[config.mk]
export PLATFORM = asap7
export DESIGN_NAME = uart_rx_axis_fifo
export DESIGN_NICKNAME = d
export VERILOG_FILES = /design/src/rtl/uart_rx_axis_fifo.sv
export SDC_FILE = /design/constraint.sdc
export NUM_CORES = 1
export LEC_CHECK = 0
export ABC_CLOCK_PERIOD_IN_PS = 970
export BUFFER_PORTS_ARGS = -buffer_cell BUFx2_ASAP7_75t_R
export CORE_MARGIN = 0.75
export CORE_UTILIZATION = 45
export CORNER = TC
export DETAILED_ROUTE_END_ITERATION = 10
export GPL_TIMING_DRIVEN = 0
export PLACE_DENSITY = 0.65
export SLEW_MARGIN = 5
export SYNTH_ARGS = -nofsm -noshare
export SYNTH_HDL_FRONTEND = slang
export SYNTH_SLANG_ARGS = --single-unit
[constraint.sdc]
# times in ps, capacitances in fF
create_clock -name clk -period 970 [get_ports clk]
set_input_delay 194 -clock clk [delete_from_list [all_inputs] [get_ports clk]]
set_output_delay 194 -clock clk [all_outputs]
set_load 10 [all_outputs]
[src/rtl/uart_rx_axis_fifo.sv]
// UART receiver (8N1, or 8E1 with UART_RX_PARITY_EN) feeding a DEPTH-entry FIFO
// that is drained as an AXI-Stream master; tlast marks bytes equal to LAST_CHAR.
module uart_rx_axis_fifo #(
    parameter int              WIDTH     = 8,
    parameter int              DEPTH     = 8,
    parameter int              CLK_RATE  = 50000000,
    parameter int              BAUD      = 115200,
    parameter logic [WIDTH-1:0] LAST_CHAR = 'h0A
) (
    input  logic                       clk,
    input  logic                       rst,
    input  logic                       rx,
    output logic [WIDTH-1:0]           m_axis_data,
    output logic                       m_axis_valid,
    input  logic                       m_axis_ready,
    output logic                       m_axis_last,
    output logic                       frame_err,
    output logic                       overrun,
`ifdef UART_RX_PARITY_EN
    output logic                       parity_err,
`endif
    output logic [$clog2(DEPTH+1)-1:0] fifo_count
);

    localparam int CLKS_PER_BIT = CLK_RATE / BAUD;
    localparam int HALF_BIT     = CLKS_PER_BIT / 2;
    localparam int PW           = $clog2(DEPTH);
    localparam int CW           = $clog2(DEPTH + 1);
    localparam int BCW          = $clog2(CLKS_PER_BIT + 1);
    localparam int IW           = $clog2(WIDTH + 1);

    localparam logic [BCW-1:0] HALF_LAST = BCW'(HALF_BIT - 1);
    localparam logic [BCW-1:0] BIT_LAST  = BCW'(CLKS_PER_BIT - 1);
    localparam logic [IW-1:0]  IDX_LAST  = IW'(WIDTH - 1);

    typedef enum logic [2:0] {
        S_IDLE,
        S_START,
        S_DATA,
`ifdef UART_RX_PARITY_EN
        S_PARITY,
`endif
        S_STOP,
        S_WAIT_IDLE
    } state_t;

    logic             rx_meta_reg;
    logic             rx_s;
    state_t           state_reg;
    logic [BCW-1:0]   baud_cnt_reg;
    logic [IW-1:0]    bit_idx_reg;
    logic [WIDTH-1:0] shift_reg;
    logic             frame_err_reg;
    logic             push_stb;
    logic             bit_tick;
`ifdef UART_RX_PARITY_EN
    logic             parity_bad_reg;
    logic             parity_err_reg;
`endif

    always_ff @(posedge clk or posedge rst) begin
        if (rst) begin
            rx_meta_reg <= 1'b1;
            rx_s        <= 1'b1;
        end else begin
            rx_meta_reg <= rx;
            rx_s        <= rx_meta_reg;
        end
    end

    assign bit_tick = (baud_cnt_reg == BIT_LAST);

    // The byte is pushed in the very cycle the stop bit is accepted.
`ifdef UART_RX_PARITY_EN
    assign push_stb = (state_reg == S_STOP) && bit_tick && rx_s && !parity_bad_reg;
`else
    assign push_stb = (state_reg == S_STOP) && bit_tick && rx_s;
`endif

    always_ff @(posedge clk or posedge rst) begin
        if (rst) begin
            state_reg      <= S_IDLE;
            baud_cnt_reg   <= '0;
            bit_idx_reg    <= '0;
            shift_reg      <= '0;
            frame_err_reg  <= 1'b0;
`ifdef UART_RX_PARITY_EN
            parity_bad_reg <= 1'b0;
            parity_err_reg <= 1'b0;
`endif
        end else begin
            frame_err_reg  <= 1'b0;
`ifdef UART_RX_PARITY_EN
            parity_err_reg <= 1'b0;
`endif
            case (state_reg)
                S_IDLE: begin
                    baud_cnt_reg <= '0;
                    if (!rx_s) state_reg <= S_START;
                end
                S_START: begin
                    if (baud_cnt_reg == HALF_LAST) begin
                        baud_cnt_reg <= '0;
                        bit_idx_reg  <= '0;
                        state_reg    <= rx_s ? S_IDLE : S_DATA;
                    end else begin
                        baud_cnt_reg <= baud_cnt_reg + 1'b1;
                    end
                end
                S_DATA: begin
                    if (bit_tick) begin
                        baud_cnt_reg <= '0;
                        shift_reg    <= {rx_s, shift_reg[WIDTH-1:1]};
                        if (bit_idx_reg == IDX_LAST) begin
`ifdef UART_RX_PARITY_EN
                            state_reg <= S_PARITY;
`else
                            state_reg <= S_STOP;
`endif
                        end else begin
                            bit_idx_reg <= bit_idx_reg + 1'b1;
                        end
                    end else begin
                        baud_cnt_reg <= baud_cnt_reg + 1'b1;
                    end
                end
`ifdef UART_RX_PARITY_EN
                S_PARITY: begin
                    if (bit_tick) begin
                        baud_cnt_reg   <= '0;
                        parity_bad_reg <= ^{shift_reg, rx_s};
                        state_reg      <= S_STOP;
                    end else begin
                        baud_cnt_reg <= baud_cnt_reg + 1'b1;
                    end
                end
`endif
                S_STOP: begin
                    if (bit_tick) begin
                        baud_cnt_reg <= '0;
                        if (!rx_s) begin
                            // Frame error wins over parity; wait out any break.
                            frame_err_reg <= 1'b1;
                            state_reg     <= S_WAIT_IDLE;
                        end else begin
`ifdef UART_RX_PARITY_EN
                            parity_err_reg <= parity_bad_reg;
`endif
                            state_reg <= S_IDLE;
                        end
                    end else begin
                        baud_cnt_reg <= baud_cnt_reg + 1'b1;
                    end
                end
                S_WAIT_IDLE: begin
                    if (rx_s) state_reg <= S_IDLE;
                end
                default: state_reg <= S_IDLE;
            endcase
        end
    end

    assign frame_err = frame_err_reg;
`ifdef UART_RX_PARITY_EN
    assign parity_err = parity_err_reg;
`endif

    logic [WIDTH:0]  mem [DEPTH];
    logic [PW-1:0]   wr_ptr_reg;
    logic [PW-1:0]   rd_ptr_reg;
    logic [CW-1:0]   count_reg;
    logic            overrun_reg;
    logic            pop;
    logic            wr_en;
    logic [WIDTH:0]  head;

    assign pop   = m_axis_valid && m_axis_ready;
    assign wr_en = push_stb && ((count_reg < CW'(DEPTH)) || pop);

    always_ff @(posedge clk) begin
        if (wr_en) mem[wr_ptr_reg] <= {shift_reg == LAST_CHAR, shift_reg};
    end

    always_ff @(posedge clk or posedge rst) begin
        if (rst) begin
            wr_ptr_reg  <= '0;
            rd_ptr_reg  <= '0;
            count_reg   <= '0;
            overrun_reg <= 1'b0;
        end else begin
            overrun_reg <= push_stb && !wr_en;
            if (wr_en) wr_ptr_reg <= wr_ptr_reg + 1'b1;
            if (pop)   rd_ptr_reg <= rd_ptr_reg + 1'b1;
            case ({wr_en, pop})
                2'b10:   count_reg <= count_reg + 1'b1;
                2'b01:   count_reg <= count_reg - 1'b1;
                default: count_reg <= count_reg;
            endcase
        end
    end

    // Gate the head so outputs read 0 while the FIFO is empty.
    assign head         = mem[rd_ptr_reg];
    assign m_axis_valid = (count_reg != '0);
    assign m_axis_data  = m_axis_valid ? head[WIDTH-1:0] : '0;
    assign m_axis_last  = m_axis_valid ? head[WIDTH] : 1'b0;
    assign overrun      = overrun_reg;
    assign fifo_count   = count_reg;

endmodule

==> results.sh, run 1 <==
export IMPL_cts_root_buf="BUFx4"
export IMPL_path_class="flip-flop to output pin"
export IMPL_period_needed_ps=570
export IMPL_setup_violations=0
export IMPL_cp_max_fo=10
export IMPL_min_from="rx_meta_reg"
export IMPL_syn_inst=604
export IMPL_holdPathEnd="rx_s"
export IMPL_yosysTopAreaCell="DFFHQNx1"
export IMPL_rr_endpoint="mem[6][8]"
export IMPL_initial_utilization_pct=45.7
export IMPL_syn_to_final_growth_pct=10.3
export IMPL_rsz0062_at_grt="no"
export IMPL_ys_types=29
export IMPL_core_area_sq_um=177
export IMPL_antenna_cells=0
export IMPL_maxSlewViolCount=0
export IMPL_cpLargestDelayFamily="buffers and inverters"
export IMPL_worstPathArrival_ps=376
export IMPL_tightest_slew_ps=99.2
export IMPL_cts_post_setup_buffers_inserted=0
export IMPL_vias=5471
export IMPL_cts_repair_resized=0
export IMPL_htreeDepth=3
export IMPL_std_cell_rows=49
export IMPL_grt_pass1_wl_microns=2430
export IMPL_cap_violations=0
export IMPL_fin_ws_ps=400
export IMPL_multi_input_area_sq_um=39.2
export IMPL_synth_top_area_share_pct=25.9
export IMPL_n_fill_cell=930
export IMPL_grt_max_degree=29
export IMPL_track_usage_pct=8.51
export IMPL_grt_pass1_vias=4978
export IMPL_hold_path_class="flip-flop to flip-flop"
export IMPL_whs_path_depth=1
export IMPL_leakage_nw=78.6
export IMPL_layout_drive_gt1_share_pct=32.9
export IMPL_cpPeakStageDelay_ps=67
export IMPL_io_pins=20
export IMPL_wl_per_cell_microns=1.95
export IMPL_crit_top_cell="BUFx2"
export IMPL_yosysWarnings=1
export IMPL_r2r_slack_ps=598
export IMPL_clock_latency_ps=68
export IMPL_p_total_w=0.000387
export IMPL_slew_headroom_pct=69.0
export IMPL_setup_tns_ps=0
export IMPL_hold_buffers=0
export IMPL_end_kind="output pin"
export IMPL_synth_seq_area_share_pct=43.7
export IMPL_seq_area_sq_um=35.4
export IMPL_largest_register_ffs=72
export IMPL_die_w_microns=14.9
export IMPL_startpoint_type="flip-flop"
export IMPL_numClockSinks=110
export IMPL_max_clock_path_buffers=2
export IMPL_cp_cell_sequence="BUFx2 -> BUFx2 -> NAND2x1 -> OA211x2 -> OR3x1 -> AND3x1 -> BUFx2"
export IMPL_crit_path_top_delay_cell="DFFASRHQNx1"
export IMPL_path_buf_inv=3
export IMPL_ir_drop_uv=2030
export IMPL_post_place_ws_ps=479
export IMPL_status="finished, final reports clean"
export IMPL_dieArea_sq_um=223
export IMPL_die_h_microns=14.9
export IMPL_port_buffer_count=19
export IMPL_mostFrequentLayoutCells="NAND2x1 (72), DFFHQNx1 (72), INVx1 (64), AOI21x1 (60), AND2x2 (53)"
export IMPL_finClkSkew_ps=5.11
export IMPL_cts_tree="done"
export IMPL_clock_fmax_mhz=1750
export IMPL_avgViaCountPerCell=7.06
export IMPL_synth_area_leaders="DFFHQNx1 (26%), DFFASRHQNx1 (18%), AOI21x1 (8.6%)"
export IMPL_syn_area_per_cell_sq_um=0.134
export IMPL_totalWireLength_microns=1510
export IMPL_hold_slack_ps=45.5
export IMPL_final_net_count=677
export IMPL_reg2reg_depth=8
export IMPL_drt_initial_drc_count=144
export IMPL_finalHoldViolCount=0
export IMPL_gp_congestion=0.563
export IMPL_hpwl_microns=1100
export IMPL_fin_crit_sh_pct=58.8
export IMPL_cts_buffers=9
export IMPL_critPathRequiredTime_ps=776
export IMPL_netlist_area_sq_um=81.0
export IMPL_ys_ff_latch=110
export IMPL_clkTransAtPathRegs_ps=33
export IMPL_grt_ovfl_total=0
export IMPL_drt_first_pass_iters=2
export IMPL_crit_reg2reg_launch="baud_cnt_reg[6]"
export IMPL_post_route_drc_count=0
export IMPL_p_per_area_nw_per_um2=4320
export IMPL_postRouteAntennaNets=0
[worst max-delay path by stage]
stage / from / endpoint / slack (ps) / cells past startpoint
floorplan: fifo_count[0] / m_axis_data[0] / 484 / 4
global placement: rd_ptr_reg[0] / m_axis_data[4] / 481 / 7
detailed placement: rd_ptr_reg[0] / m_axis_data[4] / 479 / 7
CTS: rd_ptr_reg[0] / m_axis_data[4] / 399 / 7
global route: rd_ptr_reg[0] / m_axis_data[5] / 385 / 7
finish: rd_ptr_reg[0] / m_axis_data[2] / 400 / 7
[cell families after synthesis]
| kind of cell | synth area share, % |
|---|---|
| flip-flops | 43.7 |
| AND/OR/NAND/NOR | 26.4 |
| AO/OA/AOI/OAI | 19.4 |
| other | 0.0540 |
| adder cells (fa/ha/maj) | 0.252 |
| buffers and inverters | 7.83 |
| XOR/XNOR | 2.38 |
[Yosys cell counts (all sizes together)]
cell / number
OAI21: 3
XOR2: 1
DFFHQN: 72
OA21: 30
TIEHI: 1
XNOR2: 11
FA: 1
AO21: 5
AOI21: 60
BUF: 40
OR3: 29
OA211: 37
INV: 68
AND2: 61
AND5: 3
OR4: 13
DFFASRHQN: 38
AOI211: 1
OR2: 3
AO32: 3
OR5: 5
AND4: 10
NAND2: 72
AND3: 26
NOR2: 11
[metal layers]
layer | wire length (microns) | track usage, % | vias to the layer above | part of all wire (%)
M7 | 0 | 0 | - | 0
M6 | 0 | 0 | 0 | 0
M5 | 22 | 2.11 | 0 | 1.5
M4 | 104 | 1.69 | 18 | 6.9
M3 | 746 | 17.2 | 240 | 49
M2 | 638 | 20.4 | 3103 | 42
M1 | - | - | 2110 | -
[final cells by class]
type	count	area share, %
inverters	68	3.39
tie cells	38	1.86
clock inverters	6	0.930
repair buffers	20	1.91
multi-input cells	385	43.9
well taps	98	3.20
clock buffers	10	1.52
plain buffers	40	3.72
flip-flops and latches	110	39.6
[through the flow]
step,util (%),instance area (sq um),cells
floorplan,-,82.6,641
global route,50.5,89.4,775
CTS,50.5,89.4,775
finish,50.5,89.4,775
detailed placement,49.2,87.2,759
global placement,49.0,86.9,758
[where the power goes]
part | switching [W] | internal (W) | total [W] | leakage, nW
clock network | 0.0000497 | 0.0000311 | 0.0000808 | 2.56
registers | 0.00000537 | 0.000125 | 0.000131 | 21.7
logic | 0.000109 | 0.0000655 | 0.000175 | 54.3
Note: power is estimated with default switching activity, not from simulation.
==> run 2: changes to the inputs <==
--- a/config.mk
+++ b/config.mk
@@ -5,14 +5,14 @@
 export SDC_FILE = /design/constraint.sdc
 export NUM_CORES = 1
 export LEC_CHECK = 0
-export ABC_CLOCK_PERIOD_IN_PS = 970
+export ABC_CLOCK_PERIOD_IN_PS = 520
 export BUFFER_PORTS_ARGS = -buffer_cell BUFx2_ASAP7_75t_R
 export CORE_MARGIN = 0.75
 export CORE_UTILIZATION = 45
 export CORNER = TC
 export DETAILED_ROUTE_END_ITERATION = 10
 export GPL_TIMING_DRIVEN = 0
-export PLACE_DENSITY = 0.65
+export PLACE_DENSITY = 0.67
 export SLEW_MARGIN = 5
 export SYNTH_ARGS = -nofsm -noshare
 export SYNTH_HDL_FRONTEND = slang
==> constraint.sdc (replaced) <==
# times in ps, capacitances in fF
create_clock -name clk -period 520 [get_ports clk]
set_input_delay 104 -clock clk [delete_from_list [all_inputs] [get_ports clk]]
set_output_delay 104 -clock clk [all_outputs]
set_load 10 [all_outputs]
==> results.sh, run 2 (synthesized netlist as in run 1, its figures left out) <==
export IMPL_r2r_slack_ps=145
export IMPL_wl_m4_microns=96
export IMPL_grt_pass1_wl_microns=2370
export IMPL_highest_layer="M5"
export IMPL_instances_no_fill=775
export IMPL_max_clock_path_buffers=2
export IMPL_finalHoldViolCount=0
export IMPL_htreeDepth=3
export IMPL_gp_congestion=0.561
export IMPL_totalWireLength_microns=1480
export IMPL_layout_drive_gt1_share_pct=32.9
export IMPL_hpwl_microns=1100
export IMPL_cts_post_setup_buffers_inserted=0
export IMPL_critPathRequiredTime_ps=416
export IMPL_postRouteAntennaNets=0
export IMPL_wl_m2_microns=609
export IMPL_io_pins=20
export IMPL_end_kind="output pin"
export IMPL_tightest_slew_ps=98.6
export IMPL_largest_register_ffs=72
export IMPL_initial_utilization_pct=45.7
export IMPL_leakage_nw=77.9
export IMPL_dieArea_sq_um=223
export IMPL_p_per_area_nw_per_um2=7860
export IMPL_grt_ovfl_total=0
export IMPL_final_net_count=677
export IMPL_status="finished, final reports clean"
export IMPL_fin_crit_sh_pct=91.8
export IMPL_cts_buffers=9
export IMPL_crit_top_cell="BUFx2"
export IMPL_cts_tree="done"
export IMPL_rsz0062_at_grt="no"
export IMPL_crit_reg2reg_launch="baud_cnt_reg[6]"
export IMPL_setup_violations=0
export IMPL_cts_repair_resized=0
export IMPL_antenna_cells=0
export IMPL_syn_to_final_growth_pct=9.66
export IMPL_drt_initial_drc_count=159
export IMPL_dp_cells=759
export IMPL_worstPathArrival_ps=373
export IMPL_drt_first_pass_iters=3
export IMPL_cap_violations=0
export IMPL_numClockSinks=110
export IMPL_track_usage_pct=8.31
export IMPL_std_cell_rows=49
export IMPL_cp_max_fo=10
export IMPL_path_class="flip-flop to output pin"
export IMPL_finClkSkew_ps=5.64
export IMPL_cp_cell_sequence="BUFx2 -> BUFx2 -> NAND2x1 -> OA211x2 -> OR3x1 -> AND3x1 -> BUFx2"
export IMPL_mostFrequentLayoutCells="NAND2x1 (72), DFFHQNx1 (72), INVx1 (64), AOI21x1 (60)"
export IMPL_startpoint_type="flip-flop"
export IMPL_maxSlewViolCount=0
export IMPL_clock_latency_ps=68
export IMPL_hold_slack_ps=34.2
export IMPL_hold_buffers=0
export IMPL_post_route_drc_count=0
export IMPL_clock_fmax_mhz=2100
export IMPL_ir_drop_uv=3660
export IMPL_slew_headroom_pct=69.2
export IMPL_die_w_microns=14.9
export IMPL_die_h_microns=14.9
export IMPL_hold_path_class="input port to flip-flop"
export IMPL_core_area_sq_um=177
export IMPL_avgViaCountPerCell=6.95
export IMPL_crit_path_top_delay_cell="DFFASRHQNx1"
export IMPL_vias=5387
export IMPL_cts_root_buf="BUFx4"
export IMPL_period_needed_ps=477
export IMPL_port_buffer_count=19
export IMPL_grt_pass1_vias=4965
export IMPL_dr_wl_m3_microns=763
export IMPL_startpoint="rd_ptr_reg[0]"
export IMPL_min_from="rx"
export IMPL_wl_per_cell_microns=1.91
export IMPL_grt_max_degree=29
export IMPL_clkTransAtPathRegs_ps=28
export IMPL_cpPeakStageDelay_ps=66
export IMPL_setup_tns_ps=0
-- run 2: cell types whose count changed in the layout (fill, tap and decap cells not counted) --
cell          previous run  this run
INVx3                    2         3
BUFx24                   1         0
INVx6                    2         0
INVx5                    1         0
BUFx2                   51        53
CKINVDCx6p67             1         0
BUFx8                    0         2
-- run 2: path summary, 6_finish.rpt --
kind                                       end  depth (start not counted)
worst max register to register       mem[6][8]                          8
min in group asynchronous        fifo_count[3]                          2
max in group asynchronous          rx_meta_reg                          3
worst min-delay path               rx_meta_reg                          1
worst min register to register            rx_s                          1
worst max-delay path            m_axis_data[4]                          7
-- run 2: where the power goes --
part           switching (W)  total, W  internal (W)
combinational       0.000204  0.000326      0.000122
clock              0.0000777  0.000128     0.0000503
sequential        0.00000984  0.000244      0.000234
total               0.000291  0.000698      0.000407
-- run 2: layout make-up --
cell class | count | area [sq um]
Tie cell | 38 | 1.66
Tap cell | 98 | 2.86
Multi-Input combinational cell | 385 | 39.2
Timing Repair Buffer | 20 | 1.71
Inverter | 68 | 3.03
Clock buffer | 13 | 1.41
Sequential cell | 110 | 35.4
Fill cell | 889 | 88.3
Buffer | 40 | 3.32
Clock inverter | 3 | 0.219
-- run 2: stage by stage --
stage | util (%) | setup WS [ps] | area (sq um) | power [W]
4_1_cts | 50.1 | 41.8 | 88.9 | 0.000700
2_1_floorplan | - | 124 | 82.6 | 0.000527
5_1_grt | 50.1 | 27.0 | 88.9 | 0.000719
3_5_place_dp | 49.2 | 120 | 87.2 | 0.000578
3_3_place_gp | 49.0 | 121 | 86.9 | 0.000575
6_report | 50.1 | 42.8 | 88.9 | 0.000698
-- run 2: per-layer routing --
layer	track usage (%)	vias to the layer above
M4	2.41	19
M1	-	2110
M3	17.3	215
M5	1.40	0
M2	19.2	3043
M6	0	0
M7	0	-
-- run 2: critical path: cells and delay by family, from the launching register on --
family	cells	cell delay [ps]
AOI/OAI and AO/OA	1	39
buffers and inverters	3	131
DFF	1	66
and+or+nand+nor	3	66
==> run 3: changes to the inputs <==
--- a/config.mk
+++ b/config.mk
@@ -5,14 +5,14 @@
 export SDC_FILE = /design/constraint.sdc
 export NUM_CORES = 1
 export LEC_CHECK = 0
-export ABC_CLOCK_PERIOD_IN_PS = 520
+export ABC_CLOCK_PERIOD_IN_PS = 480
 export BUFFER_PORTS_ARGS = -buffer_cell BUFx2_ASAP7_75t_R
 export CORE_MARGIN = 0.75
 export CORE_UTILIZATION = 45
 export CORNER = TC
 export DETAILED_ROUTE_END_ITERATION = 10
 export GPL_TIMING_DRIVEN = 0
-export PLACE_DENSITY = 0.67
+export PLACE_DENSITY = 0.65
 export SLEW_MARGIN = 5
 export SYNTH_ARGS = -nofsm -noshare
 export SYNTH_HDL_FRONTEND = slang
==> constraint.sdc (replaced) <==
# times in ps, capacitances in fF
create_clock -name clk -period 480 [get_ports clk]
set_input_delay 96 -clock clk [delete_from_list [all_inputs] [get_ports clk]]
set_output_delay 96 -clock clk [all_outputs]
set_load 10 [all_outputs]
==> results.sh, run 3 (synthesized netlist as in run 1, its figures left out) <==
export IMPL_final_net_count=677
export IMPL_p_total_w=0.000782
export IMPL_core_area_sq_um=177
export IMPL_drt_first_pass_iters=2
export IMPL_cpLargestDelayFamily="buffers and inverters"
export IMPL_track_usage_pct=8.51
export IMPL_wl_m4_microns=105
export IMPL_dr_wl_m3_microns=747
export IMPL_slew_headroom_pct=69.0
export IMPL_tightest_slew_ps=99.2
export IMPL_multi_input_area_sq_um=39.2
export IMPL_port_buffer_count=19
export IMPL_finalHoldViolCount=0
export IMPL_maxSlewViolCount=0
export IMPL_syn_to_final_growth_pct=10.4
export IMPL_grt_use_m4_pct=1.69
export IMPL_gp_congestion=0.563
export IMPL_n_fill_cell=929
export IMPL_htreeDepth=3
export IMPL_die_h_microns=14.9
export IMPL_setup_violations=0
export IMPL_seq_area_sq_um=35.4
export IMPL_cts_buffers=9
export IMPL_post_place_ws_ps=86.6
export IMPL_grt_max_degree=29
export IMPL_numClockSinks=110
export IMPL_clkTransAtPathRegs_ps=33
export IMPL_initial_utilization_pct=45.7
export IMPL_grt_busiest_layer="M2"
export IMPL_dp_cells=759
export IMPL_cap_violations=0
export IMPL_leakage_nw=78.6
export IMPL_cp_max_fo=10
export IMPL_use_m2_pct=20.4
export IMPL_layout_drive_gt1_share_pct=32.9
export IMPL_path_class="flip-flop to output pin"
export IMPL_finClkSkew_ps=5.11
export IMPL_max_clock_path_buffers=2
export IMPL_clock_fmax_mhz=2170
export IMPL_grt_pass1_vias=4978
export IMPL_clock_latency_ps=68
export IMPL_cpPeakStageDelay_ps=67
export IMPL_dieArea_sq_um=223
export IMPL_io_pins=20
export IMPL_worstPathArrival_ps=365
export IMPL_die_w_microns=14.9
export IMPL_instances_no_fill=775
export IMPL_hold_buffers=0
export IMPL_vias=5472
export IMPL_wl_m2_microns=638
export IMPL_period_needed_ps=461
export IMPL_path_buf_inv=3
export IMPL_post_route_drc_count=0
export IMPL_drt_initial_drc_count=146
export IMPL_cp_cell_sequence="BUFx2 -> BUFx3 -> NAND2x1 -> OA211x2 -> OR3x1 -> AND3x1 -> BUFx2"
export IMPL_setup_tns_ps=0
export IMPL_wl_per_cell_microns=1.95
export IMPL_postRouteAntennaNets=0
export IMPL_p_per_area_nw_per_um2=8740
export IMPL_rsz0062_at_grt="no"
export IMPL_std_cell_rows=49
export IMPL_grt_util_m3_pct=17.2
export IMPL_avgViaCountPerCell=7.06
export IMPL_mostFrequentLayoutCells="NAND2x1 (72), DFFHQNx1 (72), INVx1 (64), AOI21x1 (60), AND2x2 (53)"
export IMPL_hold_path_class="input port to flip-flop"
export IMPL_grt_ovfl_total=0
export IMPL_cts_root_buf="BUFx4"
export IMPL_antenna_cells=0
export IMPL_totalWireLength_microns=1510
export IMPL_crit_path_top_delay_cell="DFFASRHQNx1"
export IMPL_largest_register_ffs=72
export IMPL_hpwl_microns=1100
export IMPL_fin_crit_sh_pct=96.1
export IMPL_grt_pass1_wl_microns=2430
export IMPL_startpoint_type="flip-flop"
export IMPL_end_kind="output pin"
export IMPL_fin_ws_ps=18.7
export IMPL_critPathRequiredTime_ps=384
export IMPL_ir_drop_uv=4090
export IMPL_crit_top_cell="BUFx2"
export IMPL_cts_tree="done"
export IMPL_status="finished, final reports clean"
[run 3: changes by cell type in the layout (fill, tap and decap cells not counted)]
cell	change
INVx5	+1
INVx6	+2
BUFx8	-2
BUFx2	-4
BUFx3	+2
INVx3	-1
BUFx24	+1
CKINVDCx6p67	+1
[run 3: layout make-up]
cell class / count / share of cell area, %
multi-input combinational: 385 / 43.9
sequential: 110 / 39.6
buffer: 40 / 3.75
inverter: 68 / 3.39
tap: 98 / 3.20
timing repair buffer: 20 / 1.91
tie: 38 / 1.86
clock buffer: 10 / 1.52
clock inverter: 6 / 0.929
[run 3: what timing repair did]
action,in CTS,in global routing
gates resized for setup,0,2
setup buffers,0,0
endpoints found under the setup margin,0,8
[run 3: stage by stage]
step           cell area, sq um  utilization [%]  hold slack (ps)
2_1_floorplan              82.6                -             46.6
3_3_place_gp               86.9             49.0             47.8
3_5_place_dp               87.2             49.2             47.4
4_1_cts                    89.4             50.5             19.7
5_1_grt                    89.4             50.5             16.4
6_report                   89.4             50.5             23.1
[run 3: worst paths after layout]
| check | from | slack, ps | endpoint | cells past startpoint |
|---|---|---|---|---|
| hold reg to reg | rx_meta_reg | 45 | rx_s | 1 |
| max in group asynchronous | rst | 376 | rx_s | 3 |
| setup reg to reg | baud_cnt_reg[6] | 108 | mem[6][8] | 8 |
| setup / recovery | rd_ptr_reg[0] | 19 | m_axis_data[2] | 7 |
| min in group asynchronous | rst | 31 | wr_ptr_reg[2] | 2 |
| hold / removal | rx | 23 | rx_meta_reg | 1 |
[run 3: routing by layer]
layer  share of wire, %  vias to the layer above
M1                    -                     2110
M2                   42                     3100
M3                   49                      244
M4                  6.9                       18
M5                  1.5                        0
M6                    0                        0
M7                    0                        -
[run 3: report_power, final]
part           internal, W  switching [W]  total [W]
clock            0.0000629       0.000100   0.000163
combinational     0.000133       0.000221   0.000354
sequential        0.000254      0.0000109   0.000264
